## src/rtl/v_exec_ctrl_pkg.sv

```systemverilog
// Shared definitions for the vector execute controller: geometry, ALU opcodes and FSM states.
// The opcode encodings must match the ones used by v_execute.
package v_exec_ctrl_pkg;

  localparam int VREG_WIDTH = 128;
  localparam int SEW        = 32;
  localparam int VLMAX      = VREG_WIDTH / SEW;
  localparam int ALU_OP_BUS = 5;

  typedef logic [ALU_OP_BUS-1:0] valu_op_t;

  localparam valu_op_t VALU_OP_NOP     = 5'd0;
  localparam valu_op_t VALU_OP_VADD    = 5'd1;
  localparam valu_op_t VALU_OP_VSUB    = 5'd2;
  localparam valu_op_t VALU_OP_VMUL    = 5'd3;
  localparam valu_op_t VALU_OP_VDIV    = 5'd4;
  localparam valu_op_t VALU_OP_VAND    = 5'd5;
  localparam valu_op_t VALU_OP_VOR     = 5'd6;
  localparam valu_op_t VALU_OP_VXOR    = 5'd7;
  localparam valu_op_t VALU_OP_VREDSUM = 5'd8;
  localparam valu_op_t VALU_OP_VREDMAX = 5'd9;
  localparam valu_op_t VALU_OP_VMV_V_X = 5'd10;

  typedef enum logic [2:0] {
    VCTRL_IDLE  = 3'd0,
    VCTRL_READ  = 3'd1,
    VCTRL_LATCH = 3'd2,
    VCTRL_EXEC  = 3'd3,
    VCTRL_WB    = 3'd4
  } vctrl_state_e;

  // Only the divider is multi-cycle; every other op gets a single EXEC cycle.
  function automatic logic is_div(input valu_op_t op);
    return op == VALU_OP_VDIV;
  endfunction

endpackage

```

## src/rtl/v_exec_ctrl.sv

```systemverilog
// Sequences one vector ALU instruction at a time: register-file read, operand latch,
// held EXEC window for the combinational ALU, then writeback to vd.
module v_exec_ctrl
  import v_exec_ctrl_pkg::*;
#(
  parameter int DIV_LAT = 4,
  parameter int VREG_W  = VREG_WIDTH,
  parameter int ELEM_W  = SEW
) (
  input  logic                  clk,
  input  logic                  rst,
  input  logic                  issue_valid_i,
  output logic                  issue_ready_o,
  input  logic [ALU_OP_BUS-1:0] issue_op_i,
  input  logic [4:0]            issue_vs1_i,
  input  logic [4:0]            issue_vs2_i,
  input  logic [4:0]            issue_vd_i,
  input  logic                  issue_src1_scalar_i,
  input  logic [ELEM_W-1:0]     issue_rs1_data_i,
  output logic                  vreg_re_o,
  output logic [4:0]            vreg_raddr1_o,
  output logic [4:0]            vreg_raddr2_o,
  input  logic [VREG_W-1:0]     vreg_rdata1_i,
  input  logic [VREG_W-1:0]     vreg_rdata2_i,
  output logic [ALU_OP_BUS-1:0] valu_opcode_o,
  output logic [VREG_W-1:0]     operand_v1_o,
  output logic [VREG_W-1:0]     operand_v2_o,
  input  logic [VREG_W-1:0]     valu_result_i,
  output logic                  vreg_we_o,
  output logic [4:0]            vreg_waddr_o,
  output logic [VREG_W-1:0]     vreg_wdata_o,
  output logic                  busy_o,
  output logic [31:0]           retire_cnt_o
);

  localparam int LANES = VREG_W / ELEM_W;
  localparam int CNT_W = (DIV_LAT > 1) ? $clog2(DIV_LAT) : 1;

  vctrl_state_e        state_reg, state_next;
  valu_op_t            op_reg;
  logic [4:0]          vs1_reg, vs2_reg, vd_reg;
  logic                sel_reg;
  logic [ELEM_W-1:0]   scalar_reg;
  logic [VREG_W-1:0]   v1_reg, v2_reg, result_reg;
  logic [CNT_W-1:0]    cnt_reg;
  logic [31:0]         retire_reg;
  logic [VREG_W-1:0]   bcast;
  logic                ready;
  logic                accept;

  genvar gi;
  generate
    for (gi = 0; gi < LANES; gi++) begin : g_bcast
      assign bcast[gi*ELEM_W +: ELEM_W] = scalar_reg;
    end
  endgenerate

  // Ready is gated by rst so the port reads 0 while reset is held, even though state is IDLE.
  assign ready  = !rst && (state_reg == VCTRL_IDLE || state_reg == VCTRL_WB);
  assign accept = issue_valid_i && ready;

  always_comb begin
    state_next = state_reg;
    case (state_reg)
      VCTRL_IDLE:  if (accept && issue_op_i != VALU_OP_NOP) state_next = VCTRL_READ;
      VCTRL_READ:  state_next = VCTRL_LATCH;
      VCTRL_LATCH: state_next = VCTRL_EXEC;
      VCTRL_EXEC:  if (cnt_reg == '0) state_next = VCTRL_WB;
      VCTRL_WB: begin
        state_next = VCTRL_IDLE;
        if (accept && issue_op_i != VALU_OP_NOP) state_next = VCTRL_READ;
      end
      default:     state_next = VCTRL_IDLE;
    endcase
  end

  always_comb begin
    issue_ready_o = ready;
    busy_o        = state_reg != VCTRL_IDLE;
    vreg_re_o     = 1'b0;
    vreg_raddr1_o = '0;
    vreg_raddr2_o = '0;
    valu_opcode_o = VALU_OP_NOP;
    operand_v1_o  = '0;
    operand_v2_o  = '0;
    vreg_we_o     = 1'b0;
    vreg_waddr_o  = '0;
    vreg_wdata_o  = '0;
    retire_cnt_o  = retire_reg;
    case (state_reg)
      VCTRL_READ: begin
        vreg_re_o     = 1'b1;
        vreg_raddr1_o = vs1_reg;
        vreg_raddr2_o = vs2_reg;
      end
      VCTRL_EXEC: begin
        valu_opcode_o = op_reg;
        operand_v1_o  = v1_reg;
        operand_v2_o  = v2_reg;
      end
      VCTRL_WB: begin
        vreg_we_o    = 1'b1;
        vreg_waddr_o = vd_reg;
        vreg_wdata_o = result_reg;
      end
      default: ;
    endcase
  end

  always_ff @(posedge clk or posedge rst) begin
    if (rst) begin
      state_reg  <= VCTRL_IDLE;
      op_reg     <= VALU_OP_NOP;
      vs1_reg    <= '0;
      vs2_reg    <= '0;
      vd_reg     <= '0;
      sel_reg    <= 1'b0;
      scalar_reg <= '0;
      v1_reg     <= '0;
      v2_reg     <= '0;
      result_reg <= '0;
      cnt_reg    <= '0;
      retire_reg <= '0;
    end else begin
      state_reg <= state_next;
      if (accept) begin
        op_reg     <= issue_op_i;
        vs1_reg    <= issue_vs1_i;
        vs2_reg    <= issue_vs2_i;
        vd_reg     <= issue_vd_i;
        sel_reg    <= issue_src1_scalar_i;
        scalar_reg <= issue_rs1_data_i;
      end
      if (state_reg == VCTRL_LATCH) begin
        v2_reg  <= vreg_rdata2_i;
        v1_reg  <= sel_reg ? bcast : vreg_rdata1_i;
        cnt_reg <= is_div(op_reg) ? CNT_W'(DIV_LAT - 1) : '0;
      end
      // Operands stay frozen through EXEC; only the final cycle samples the ALU result.
      if (state_reg == VCTRL_EXEC) begin
        if (cnt_reg == '0) result_reg <= valu_result_i;
        else               cnt_reg    <= cnt_reg - 1'b1;
      end
      if (state_reg == VCTRL_WB) retire_reg <= retire_reg + 32'd1;
    end
  end

endmodule

```

## config.mk

```make
export PLATFORM = asap7
export DESIGN_NAME = v_exec_ctrl
export DESIGN_NICKNAME = d
export VERILOG_FILES = /design/src/rtl/v_exec_ctrl_pkg.sv /design/src/rtl/v_exec_ctrl.sv
export SDC_FILE = /design/constraint.sdc
export NUM_CORES = 1
export LEC_CHECK = 0
export ABC_AREA = 1
export BUFFER_PORTS_ARGS = -buffer_cell BUFx2_ASAP7_75t_R
export CAP_MARGIN = 10
export CORE_AREA = 1 1 29.3 29.5
export CORNER = TC
export DETAILED_ROUTE_END_ITERATION = 8
export DIE_AREA = 0 0 30.3 30.5
export PLACE_DENSITY_LB_ADDON = 0.1
export SETUP_SLACK_MARGIN = 15.0
export SLEW_MARGIN = 20
export SYNTH_ARGS = -nofsm -noshare
export SYNTH_HDL_FRONTEND = slang
export SYNTH_SLANG_ARGS = --single-unit
```

## constraint.sdc

```tcl
# times in ps, capacitances in fF
create_clock -name clk -period 3360 [get_ports clk]
set_clock_uncertainty 15 [all_clocks]
set_input_delay 672 -clock clk [delete_from_list [all_inputs] [get_ports clk]]
set_output_delay 672 -clock clk [all_outputs]
set_load 0.5 [all_outputs]
```

==> load_flow_metrics.sql, run 1 <==
INSERT INTO impl_metrics (metric_group, metric, value, unit) VALUES
('route', 'post_drt_wl_per_cell', '2.54', 'um'),
('grt', 'grt_pass1_wl', '14600', 'um'),
('route', 'route.detailed.drc', '0', ''),
('setup_path', 'required', '2673', 'ps'),
('cts', 'clkTransAtPathRegs', '16', 'ps'),
('cts', 'clock-root-buffer', 'BUFx8', ''),
('cts', 'cts.sink_count', '474', ''),
('cells_and_area', 'finish.net_count', '4115', ''),
('timing', 'finalSetupViolations', '0', ''),
('yosys', 'yosys_register_bits', '474', ''),
('yosys', 'ys_types', '29', ''),
('grt', 'globalRouteTotalUtil', '12.7', '%'),
('route', 'drtAntennaViolNets', '0', ''),
('route', 'wirelength', '10100', 'um'),
('die', 'floorplan.die.height', '30.5', 'um'),
('timing', 'tightest_slew', '341', 'ps'),
('cells_and_area', 'ratio_of_cells_with_drive_above_1_in_the_final_layout', '28.5', '%'),
('timing', 'final.period_utilization', '44.9', '%'),
('setup_path', 'critical-path-slowest-cell', 'INVx4', ''),
('min_path', 'hold_path_class', 'flip-flop to flip-flop', ''),
('run_status', 'run_status', 'complete, but fails checks', ''),
('cells_and_area', 'syn_to_final_growth', '26.7', '%'),
('yosys', 'cell_count_after_synthesis', '2454', ''),
('yosys', 'synth_seq_area_share', '51.1', '%'),
('yosys', 'yosysWarningCount', '1', ''),
('cells_and_area', 'most_used_cells_in_the_layout_excluding_fill_and_tap_cells', 'BUFx2 (882), NOR2x1 (869), DFFASRHQNx1 (474), TIEHIx1 (474), AO21x1 (439)', ''),
('timing', 'final_max_slew_viol_count', '35', ''),
('cells_and_area', 'diodes_inserted', '0', ''),
('cts', 'post_cts.resized_instances', '0', ''),
('timing', 'fin_tns_setup', '0', 'ps'),
('die', 'ioPinCount', '880', ''),
('timing', 'rsz_0062_raised_after_global_routing', 'false', ''),
('cts', 'ctsHoldBuffers', '0', ''),
('die', 'rows', '105', ''),
('setup_path', 'critPathKind', 'primary input to output port', ''),
('pwr', 'power_density', '1790', 'mW/mm^2'),
('yosys', 'syn_area', '352', 'um^2'),
('grt', 'first_global_vias', '24294', ''),
('cts', 'tritoncts', 'built', ''),
('grt', 'grt.overflow.total', '0', ''),
('die', 'initial_core_util', '43.9', '%'),
('route', 'vias_cell', '6.67', ''),
('setup_path', 'critPathTopFamily', 'buffers and inverters', ''),
('timing', 'fmaxAchievable', '662', 'MHz'),
('die', 'chipWidth', '30.3', 'um'),
('cells_and_area', 'finalCoreUtilization', '55.7', '%'),
('route', 'drtIter0Drc', '601', ''),
('placed_design', 'numPortBuffers', '879', ''),
('die', 'die_area', '924', 'um^2'),
('timing', 'min_period', '1510', 'ps'),
('cells_and_area', 'final_area', '446', 'um^2'),
('setup_path', 'crit_path_cell_trace', 'BUFx2 > INVx4 > AND3x1 > BUFx2', ''),
('timing', 'timing.final.hold_violations', '0', ''),
('setup_path', 'worst-path-buf-inv', '3', ''),
('cts', 'maximum_root_to_sink_buffer_count', '3', ''),
('setup_path', 'start_kind', 'primary input', ''),
('placed_design', 'place.detailed.hpwl', '7650', 'um'),
('setup_path', 'cp-end-kind', 'output port', ''),
('setup_path', 'cpMostUsedCell', 'BUFx2', ''),
('cells_and_area', 'layout_commonest_cell', 'BUFx2', ''),
('cts', 'cts_made_buffers', '27', ''),
('cts', 'number_of_buffers_inserted_by_post_cts_setup_repair', '0', ''),
('job', 'max_cap_violations', '0', ''),
('setup_path', 'worstPathArrival', '823', 'ps'),
('grt', 'grt_max_degree', '186', ''),
('setup_path', 'worstPathMaxFanout', '64', ''),
('yosys', 'synth_area_per_cell', '0.143', 'um^2'),
('cts', 'cts_htree_levels', '1', ''),
('placed_design', 'placement.cell_area', '430', 'um^2'),
('placed_design', 'gpl.final_weighted_congestion', '0.608', ''),
('cts', 'clk_latency', '102', 'ps'),
('die', 'design.core.area', '801', 'um^2'),
('timing', 'slew-limit-headroom', '-6.67', '%'),
('run_status', 'failed_checks', 'max-slew violations', ''),
('pwr', 'cellLeakagePower', '0.312', 'uW'),
('setup_path', 'timing.critical_path.slowest_cell_delay', '56', 'ps'),
('route', 'total_number_of_vias', '26404', ''),
('route', 'detail_route.first_pass.iterations', '4', ''),
('pwr', 'vdd_drop_max', '829', 'uV');
==> metrics by stage <==
step,hold WS [ps],std cells,worst slack [ps],power [uW]
finish,47.6,3958,1850,797
global route,50.9,3958,1842,825
CTS,48.3,3946,1850,788
detailed placement,48.8,3897,1852,663
global placement,48.7,3897,1850,658
floorplan,45.7,2927,338,619
==> final cells by class <==
type	instances	area [um^2]
Fill cell	4443	355
Sequential cell	474	180
Multi-Input combinational cell	1595	147
Timing Repair Buffer	911	71.2
Tie cell	474	20.7
Clock buffer	41	10.5
Inverter	192	8.65
Tap cell	263	7.67
Clock inverter	8	0.627
==> per-layer routing <==
layer | part of all wire [%] | GRT usage, % | routed length (um)
M6 | 0.040 | 0 | 4
M7 | 0 | 0 | 0
M2 | 34 | 27.7 | 3420
M5 | 9.7 | 6.89 | 978
M4 | 14 | 6.82 | 1460
M3 | 42 | 22.1 | 4210
==> kinds of logic (layout without fill, tap and decap cells) <==
| family | count (synthesis) | count (layout) | share of synthesized area, % |
|---|---|---|---|
| flops | 474 | 474 | 51.1 |
| simple gates | 994 | 994 | 25.1 |
| xor+xnor | 25 | 25 | 1.14 |
| buf+inv | 384 | 1152 | 7.19 |
| other cells | 1 | 474 | 0.0124 |
| compound gates | 576 | 576 | 15.5 |
==> power by group <==
group / total (uW) / internal [uW] / switching, uW / leakage (uW)
clock: 126 / 66.2 / 59.3 / 0.0169
sequential: 332 / 263 / 68.5 / 0.0787
combinational: 340 / 159 / 181 / 0.216
total: 797 / 489 / 308 / 0.312
==> worst reg2reg max path: stages (launching register included) <==
cell	delay, ps
DFFASRHQNx1	81
INVx2	20
AND3x1	33
BUFx3	77
BUFx10	78
BUFx24	50
BUFx24	77
NOR2x1	48
AO21x1	26
==> cells in the mapped netlist <==
library cell	number	area share, %
NOR2x1	869	22
DFFASRHQNx1	474	51
AO21x1	439	11
INVx1	188	2.3
BUFx2	145	3.0
OAI21x1	130	4.3
OR2x2	34	0.85
BUFx3	32	0.80
NAND2x1	30	0.75
XOR2x2	25	1.1
AND2x2	21	0.52
AND3x1	14	0.35
BUFx12f	11	0.82
NAND3x1	9	0.41
AOI21x1	5	0.17
NOR3x1	5	0.23
BUFx6f	4	0.17
OR3x1	4	0.099
INVx2	3	0.050
AND3x4	2	0.12
NAND2x2	2	0.083
AND4x1	1	0.029
AND5x1	1	0.033
INVx3	1	0.021
OA211x2	1	0.033
OA21x2	1	0.029
OR4x1	1	0.029
OR5x1	1	0.033
TIEHIx1	1	0.012
==> worst paths after layout <==
path / start / slack [ps] / depth (start not counted) / to
worst max-delay path: rst / 1850 / 4 / issue_ready_o
worst min-delay path: retire_cnt_o[7] / 48 / 1 / retire_cnt_o[7]
worst max register to register: state_reg[1] / 2846 / 8 / v1_reg[34]
worst min register to register: retire_cnt_o[7] / 48 / 1 / retire_cnt_o[7]
max in group asynchronous: rst / 2313 / 5 / v1_reg[9]
min in group asynchronous: rst / 586 / 2 / result_reg[18]
Note: power is estimated with default switching activity, not from simulation.
==> run 2, diff against run 1 <==
--- a/config.mk
+++ b/config.mk
@@ -8,10 +8,10 @@
 export ABC_AREA = 1
 export BUFFER_PORTS_ARGS = -buffer_cell BUFx2_ASAP7_75t_R
 export CAP_MARGIN = 10
-export CORE_AREA = 1 1 29.3 29.5
+export CORE_ASPECT_RATIO = 1.5
+export CORE_UTILIZATION = 48
 export CORNER = TC
 export DETAILED_ROUTE_END_ITERATION = 8
-export DIE_AREA = 0 0 30.3 30.5
 export PLACE_DENSITY_LB_ADDON = 0.1
 export SETUP_SLACK_MARGIN = 15.0
 export SLEW_MARGIN = 20
==> constraint.sdc (replaced) <==
# times in ps, capacitances in fF
create_clock -name clk -period 1295 [get_ports clk]
set_clock_uncertainty 15 [all_clocks]
set_input_delay 259 -clock clk [delete_from_list [all_inputs] [get_ports clk]]
set_output_delay 259 -clock clk [all_outputs]
set_load 0.5 [all_outputs]
==> run 2 against run 1 <==
  * The flow now finishes without violations
  * Clock power up 140%
  * First-iteration DRC count grew 18%
  * Flip-flop and latch count unchanged
  * Setup slack got worse by 1300 ps
  * Wire length decreased by 2.7%
  * Power increased to 2.5 times the previous value
  * Design area down 0.78%
  * Sequential share of layout area rose by 0.32 points
==> load_flow_metrics.sql, run 2 (synthesis gave the netlist of run 1 again) <==
INSERT INTO impl_metrics (metric_group, metric, value, unit) VALUES
('run_status', 'run_status', 'complete, no violations', ''),
('grt', 'grt_max_degree', '154', ''),
('die', 'chipWidth', '24.1', 'um'),
('cells_and_area', 'syn_to_final_growth', '25.7', '%'),
('route', 'total_number_of_vias', '26264', ''),
('placed_design', 'dpl.cell_count', '3879', ''),
('die', 'die_area', '847', 'um^2'),
('die', 'rows', '122', ''),
('cts', 'post_cts.resized_instances', '0', ''),
('timing', 'tightest_slew', '306', 'ps'),
('min_path', 'hold_path_class', 'flip-flop to flip-flop', ''),
('cells_and_area', 'post_layout_nonfiller_instances', '3928', ''),
('timing', 'final.period_utilization', '59.3', '%'),
('placed_design', 'gpl.final_weighted_congestion', '0.612', ''),
('route', 'drtAntennaViolNets', '0', ''),
('cells_and_area', 'layout_commonest_cell', 'BUFx2', ''),
('cells_and_area', 'most_used_cells_in_the_layout_excluding_fill_and_tap_cells', 'BUFx2 (883), NOR2x1 (869), DFFASRHQNx1 (474), TIEHIx1 (474), AO21x1 (439)', ''),
('timing', 'finalSetupViolations', '0', ''),
('cts', 'cts_htree_levels', '1', ''),
('cts', 'clkTransAtPathRegs', '19', 'ps'),
('grt', 'globalRouteTotalUtil', '13.5', '%'),
('setup_path', 'critPathKind', 'flip-flop to output port', ''),
('grt', 'first_global_vias', '23903', ''),
('setup_path', 'required', '1021', 'ps'),
('setup_path', 'start_kind', 'flip-flop', ''),
('cells_and_area', 'num-fill-cells', '3978', ''),
('placed_design', 'placement.cell_area', '430', 'um^2'),
('grt', 'grt_pass1_wl', '14300', 'um'),
('pwr', 'vdd_drop_max', '2920', 'uV'),
('placed_design', 'post-place-ws', '600', 'ps'),
('timing', 'timing.final.ws_setup', '528', 'ps'),
('route', 'wirelength', '9800', 'um'),
('die', 'initial_core_util', '48.5', '%'),
('timing', 'rsz_0062_raised_after_global_routing', 'false', ''),
('placed_design', 'place.detailed.hpwl', '7630', 'um'),
('cells_and_area', 'finish.net_count', '4108', ''),
('route', 'route.detailed.drc', '0', ''),
('die', 'design.core.area', '726', 'um^2'),
('setup_path', 'worstPathArrival', '493', 'ps'),
('setup_path', 'cp-end-kind', 'output port', ''),
('grt', 'grt.overflow.total', '0', ''),
('timing', 'timing.final.hold_violations', '0', ''),
('cts', 'number_of_buffers_inserted_by_post_cts_setup_repair', '0', ''),
('cells_and_area', 'diodes_inserted', '0', ''),
('timing', 'final_max_slew_viol_count', '0', ''),
('die', 'ioPinCount', '880', ''),
('route', 'vias_cell', '6.69', ''),
('cts', 'maximum_root_to_sink_buffer_count', '3', ''),
('cells_and_area', 'final_area', '442', 'um^2'),
('timing', 'fin_hold_ws', '49.5', 'ps'),
('placed_design', 'numPortBuffers', '879', ''),
('cts', 'tritoncts', 'built', ''),
('cts', 'ctsHoldBuffers', '0', ''),
('die', 'floorplan.die.height', '35.2', 'um'),
('setup_path', 'critical-path-slowest-cell', 'BUFx3', ''),
('setup_path', 'worstPathMaxFanout', '33', ''),
('timing', 'fin_tns_setup', '0', 'ps'),
('cts', 'cts_made_buffers', '24', ''),
('route', 'detail_route.first_pass.iterations', '4', ''),
('route', 'post_drt_wl_per_cell', '2.49', 'um'),
('setup_path', 'crit_path_cell_trace', 'AND2x2 > NAND2x2 > BUFx3 > INVx3 > BUFx2', ''),
('timing', 'fmaxAchievable', '1300', 'MHz'),
('cells_and_area', 'ratio_of_cells_with_drive_above_1_in_the_final_layout', '28.3', '%'),
('timing', 'min_period', '767', 'ps'),
('cts', 'cts.sink_count', '474', ''),
('route', 'drtIter0Drc', '707', ''),
('cts', 'clk_latency', '96', 'ps'),
('timing', 'slew-limit-headroom', '4.27', '%'),
('pwr', 'cellLeakagePower', '0.304', 'uW'),
('pwr', 'power_density', '4580', 'mW/mm^2'),
('setup_path', 'timing.critical_path.slowest_cell_delay', '83', 'ps'),
('cts', 'clock-root-buffer', 'BUFx8', ''),
('job', 'max_cap_violations', '0', '');
run 2: power breakdown:
part           total (uW)  internal [uW]  switching, uW
Sequential            859            682            177
Combinational         870            404            466
Clock                 297            150            148
run 2: per-layer routing:
| layer | vias to the layer above | GRT usage, % | routed length (um) |
|---|---|---|---|
| M5 | 10 | 4.23 | 534 |
| M6 | 0 | 0 | 0 |
| M4 | 439 | 9.57 | 1900 |
| M7 | - | 0 | 0 |
| M3 | 2126 | 24.2 | 4190 |
| M1 | 9566 | - | - |
| M2 | 14123 | 29.3 | 3180 |
run 2: final timing paths:
check / from / to / cells after the start / slack [ps]
min in group asynchronous: rst / result_reg[83] / 2 / 160
max in group asynchronous: rst / v2_reg[66] / 4 / 824
worst min-delay path: retire_cnt_o[7] / retire_cnt_o[7] / 1 / 49
worst min register to register: retire_cnt_o[7] / retire_cnt_o[7] / 1 / 49
worst max register to register: state_reg[1] / v1_reg[74] / 7 / 746
worst max-delay path: state_reg[0] / vreg_we_o / 5 / 528
run 2: final cells by class:
class | count | area [um^2] | area share, %
tie cells | 474 | 20.7 | 4.69
well taps | 244 | 7.12 | 1.61
multi-input cells | 1595 | 147 | 33.2
clock buffers | 36 | 9.19 | 2.08
flip-flops and latches | 474 | 180 | 40.6
inverters | 192 | 8.75 | 1.98
clock inverters | 6 | 0.525 | 0.119
repair buffers | 907 | 69.6 | 15.7
run 2: critical path: cells and delay by family (launching register included):
family,cells,cell delay (ps)
flip-flops,1,76
buffers and inverters,3,165
AND/OR/NAND/NOR,2,102
run 2: metrics by stage:
| stage | power (uW) | utilization (%) |
|---|---|---|
| 4_1_cts | 2010 | 60.6 |
| 5_1_grt | 2090 | 61.0 |
| 6_report | 2030 | 61.0 |
| 3_3_place_gp | 1700 | 59.2 |
| 2_1_floorplan | 1600 | - |
| 3_5_place_dp | 1710 | 59.2 |
==> run 3, diff against run 2 <==
--- a/config.mk
+++ b/config.mk
@@ -5,13 +5,13 @@
 export SDC_FILE = /design/constraint.sdc
 export NUM_CORES = 1
 export LEC_CHECK = 0
-export ABC_AREA = 1
+export ABC_AREA = 0
 export BUFFER_PORTS_ARGS = -buffer_cell BUFx2_ASAP7_75t_R
 export CAP_MARGIN = 10
-export CORE_ASPECT_RATIO = 1.5
-export CORE_UTILIZATION = 48
+export CORE_AREA = 1 1 28.7 28.9
 export CORNER = TC
 export DETAILED_ROUTE_END_ITERATION = 8
+export DIE_AREA = 0 0 29.7 29.9
 export PLACE_DENSITY_LB_ADDON = 0.1
 export SETUP_SLACK_MARGIN = 15.0
 export SLEW_MARGIN = 20
==> constraint.sdc (replaced) <==
# times in ps, capacitances in fF
create_clock -name clk -period 669 [get_ports clk]
set_clock_uncertainty 15 [all_clocks]
set_input_delay 133.8 -clock clk [delete_from_list [all_inputs] [get_ports clk]]
set_output_delay 133.8 -clock clk [all_outputs]
set_load 0.5 [all_outputs]
==> run 3 against run 2 <==
  * Worst hold slack got worse by 15 ps
  * Core utilization fell by 4.2 points
  * Setup slack got worse by 480 ps
  * Global-route usage fell by 0.20 points
  * Largest cell class unchanged
  * Largest power group unchanged
==> load_flow_metrics.sql, run 3 <==
INSERT INTO impl_metrics (metric_group, metric, value, unit) VALUES
('run_status', 'run_status', 'complete, no violations', ''),
('yosys', 'syn_area', '337', 'um^2'),
('cells_and_area', 'layout_commonest_cell', 'BUFx2', ''),
('setup_path', 'critPathKind', 'flip-flop to output port', ''),
('timing', 'fin_tns_setup', '0', 'ps'),
('cts', 'clk_latency', '103', 'ps'),
('yosys', 'synth_seq_area_share', '53.3', '%'),
('route', 'total_number_of_vias', '26122', ''),
('timing', 'timing.final.ws_setup', '45.7', 'ps'),
('setup_path', 'worstPathMaxFanout', '57', ''),
('timing', 'fmaxAchievable', '1600', 'MHz'),
('die', 'design.core.area', '769', 'um^2'),
('timing', 'fin_hold_ws', '34.5', 'ps'),
('grt', 'globalRouteTotalUtil', '13.2', '%'),
('cells_and_area', 'num-fill-cells', '4124', ''),
('cts', 'ctsHoldBuffers', '0', ''),
('setup_path', 'cp-end-kind', 'output port', ''),
('timing', 'slew-limit-headroom', '20.9', '%'),
('cells_and_area', 'finish.net_count', '3918', ''),
('pwr', 'vdd_drop_max', '4640', 'uV'),
('pwr', 'clkPwrFrac', '14.6', '%'),
('die', 'floorplan.die.height', '29.9', 'um'),
('yosys', 'synthFlopType', 'DFFASRHQNx1', ''),
('yosys', 'yosys.cell_count.top_type', 'DFFASRHQNx1', ''),
('pwr', 'total_switching_power', '1700', 'uW'),
('cells_and_area', 'ratio_of_cells_with_drive_above_1_in_the_final_layout', '41.2', '%'),
('cts', 'tritoncts', 'built', ''),
('route', 'drtAntennaViolNets', '0', ''),
('yosys', 'fraction_of_post_synthesis_cell_area_in_the_top_cell_type_by_area', '53.3', '%'),
('pwr', 'power.switching_fraction', '36.8', '%'),
('placed_design', 'gpl.final_weighted_congestion', '0.605', ''),
('cells_and_area', 'diodes_inserted', '0', ''),
('route', 'detail_route.first_pass.iterations', '4', ''),
('cts', 'cts_made_buffers', '28', ''),
('timing', 'timing.final.hold_violations', '0', ''),
('job', 'max_cap_violations', '0', ''),
('route', 'drtIter0Drc', '540', ''),
('route', 'vias_cell', '6.95', ''),
('setup_path', 'ff2ff_setup_slack', '174', 'ps'),
('die', 'rows', '103', ''),
('timing', 'min_period', '623', 'ps'),
('placed_design', 'placement.cell_area', '423', 'um^2'),
('die', 'chipWidth', '29.7', 'um'),
('setup_path', 'worstRegToRegCells', '6', ''),
('cts', 'cts_htree_levels', '1', ''),
('cells_and_area', 'syn_to_final_growth', '29.4', '%'),
('yosys', 'synth_area_per_cell', '0.152', 'um^2'),
('setup_path', 'start_kind', 'flip-flop', ''),
('pwr', 'cellLeakagePower', '0.318', 'uW'),
('timing', 'final.period_utilization', '93.2', '%'),
('yosys', 'yosysWarningCount', '1', ''),
('placed_design', 'numPortBuffers', '879', ''),
('min_path', 'hold_path_class', 'primary input to flip-flop', ''),
('die', 'initial_core_util', '43.9', '%'),
('timing', 'tightest_slew', '253', 'ps'),
('cts', 'clkTransAtPathRegs', '18', 'ps'),
('grt', 'first_global_vias', '23601', ''),
('placed_design', 'post-place-ws', '182', 'ps'),
('yosys', 'ys_types', '22', ''),
('yosys', 'yosys-top-cells-area', 'DFFASRHQNx1 (53%), OA21x2 (13%), NAND2x1 (11%), NOR2x1 (11%), BUFx2 (3.5%)', ''),
('pwr', 'internal_power', '2920', 'uW'),
('timing', 'finalSetupViolations', '0', ''),
('grt', 'grt.overflow.total', '0', ''),
('timing', 'rsz_0062_raised_after_global_routing', 'false', ''),
('yosys', 'netlist.top_cell.by_area', 'DFFASRHQNx1', ''),
('timing', 'final_max_slew_viol_count', '0', ''),
('pwr', 'seq_power_share', '39.3', '%'),
('min_path', 'hold_path.startpoint', 'valu_result_i[11]', ''),
('setup_path', 'r2r-end', 'result_reg[30]', ''),
('setup_path', 'required', '520', 'ps'),
('cells_and_area', 'post_layout_nonfiller_instances', '3758', ''),
('cells_and_area', 'final_area', '436', 'um^2'),
('min_path', 'worst_hold_path.endpoint', 'result_reg[11]', ''),
('route', 'm3_wirelength', '4140', 'um'),
('yosys', 'yosys_register_bits', '474', ''),
('cts', 'post_cts.resized_instances', '0', ''),
('route', 'm2_length', '3400', 'um'),
('route', 'm4WireLength', '1590', 'um'),
('cts', 'maximum_root_to_sink_buffer_count', '3', ''),
('route', 'wirelength', '10200', 'um'),
('cells_and_area', 'most_used_cells_in_the_layout_excluding_fill_and_tap_cells', 'BUFx2 (882), DFFASRHQNx1 (474), TIEHIx1 (474), NAND2x1 (439), NOR2x1 (439)', ''),
('placed_design', 'place.detailed.hpwl', '7880', 'um'),
('yosys', 'yosys-top-cells-count', 'DFFASRHQNx1 (474), NAND2x1 (439), NOR2x1 (439)', ''),
('placed_design', 'dpl.cell_count', '3704', ''),
('pwr', 'power_density', '10600', 'mW/mm^2'),
('setup_path', 'r2r_start', 'state_reg[2]', ''),
('route', 'route.detailed.drc', '0', ''),
('route', 'post_drt_wl_per_cell', '2.70', 'um'),
('cts', 'clock-root-buffer', 'BUFx8', ''),
('die', 'ioPinCount', '880', ''),
('grt', 'grt_max_degree', '169', ''),
('pwr', 'pwr-share-comb', '46.1', '%'),
('yosys', 'synth_async_sr_flop_share', '100', '%'),
('grt', 'grt_pass1_wl', '14700', 'um'),
('cts', 'number_of_buffers_inserted_by_post_cts_setup_repair', '0', ''),
('cts', 'cts.sink_count', '474', ''),
('min_path', 'holdPathStages', '2', ''),
('die', 'die_area', '888', 'um^2'),
('yosys', 'cell_count_after_synthesis', '2221', ''),
('setup_path', 'worstPathArrival', '475', 'ps');
-- run 3: cell count changes after synthesis, sizes merged, moves of 27 or more --
cell / before / now
AO21: 439 / 129
BUF: 192 / 162
INV: 192 / 44
NAND2: 32 / 439
NOR2: 869 / 439
OA21: 1 / 437
OAI21: 130 / 3
OR2: 34 / 7
XNOR2: 0 / 27
-- run 3: power by group through the flow --
stage | combinational (uW) | clock (uW) | sequential [uW]
global route | 2230 | 704 | 1840
floorplan | 1720 | 0 | 1770
detailed placement | 2110 | 0 | 1830
global placement | 2080 | 0 | 1830
finish | 2130 | 673 | 1820
CTS | 2120 | 681 | 1820
-- run 3: how the worst max path moves through the flow --
stage / start / end / cells after the start
after floorplan: rst / cnt_reg[0] / 1
after global placement: state_reg[2] / operand_v2_o[50] / 5
after detailed placement: state_reg[2] / operand_v1_o[49] / 5
after CTS: state_reg[2] / operand_v1_o[12] / 5
after global routing: state_reg[2] / operand_v1_o[82] / 5
final: state_reg[2] / operand_v1_o[115] / 5
-- run 3: cell families after synthesis --
logic type	Yosys count	synth area share, %
AND/OR/NAND/NOR	939	24.5
AO/OA/AOI/OAI	574	16.9
flip-flops	474	53.3
buffers and inverters	206	4.08
XOR/XNOR	27	1.29
other	1	0.0130
-- run 3: final cells by class --
type | instances | area (um^2) | area share [%]
Clock buffer | 44 | 11.2 | 2.58
Sequential cell | 474 | 180 | 41.2
Timing Repair Buffer | 916 | 69.8 | 16.0
Inverter | 44 | 2.07 | 0.474
Multi-Input combinational cell | 1540 | 144 | 32.9
Clock inverter | 8 | 1.59 | 0.364
Tie cell | 474 | 20.7 | 4.75
Tap cell | 258 | 7.52 | 1.72
-- run 3: routing by layer --
metal	up-vias	part of all wire, %	global-route usage, %
M5	8	10	7.46
M3	2108	41	22.3
M6	0	0.079	0
M1	9172	-	-
M7	-	0	0
M2	14241	33	29.1
M4	593	16	7.91
-- run 3: worst max-delay path, stage by stage, from the launching register on --
cell and delay [ps]:
DFFASRHQNx1 92, INVx1 30, OR3x1 76, BUFx10 56
NOR2x1 28, BUFx2 27
-- run 3: through the flow --
step | utilization, % | power (uW)
6_report | 56.8 | 4620
4_1_cts | 56.6 | 4610
3_5_place_dp | 55.0 | 3940
3_3_place_gp | 55.0 | 3910
2_1_floorplan | - | 3490
5_1_grt | 56.8 | 4770
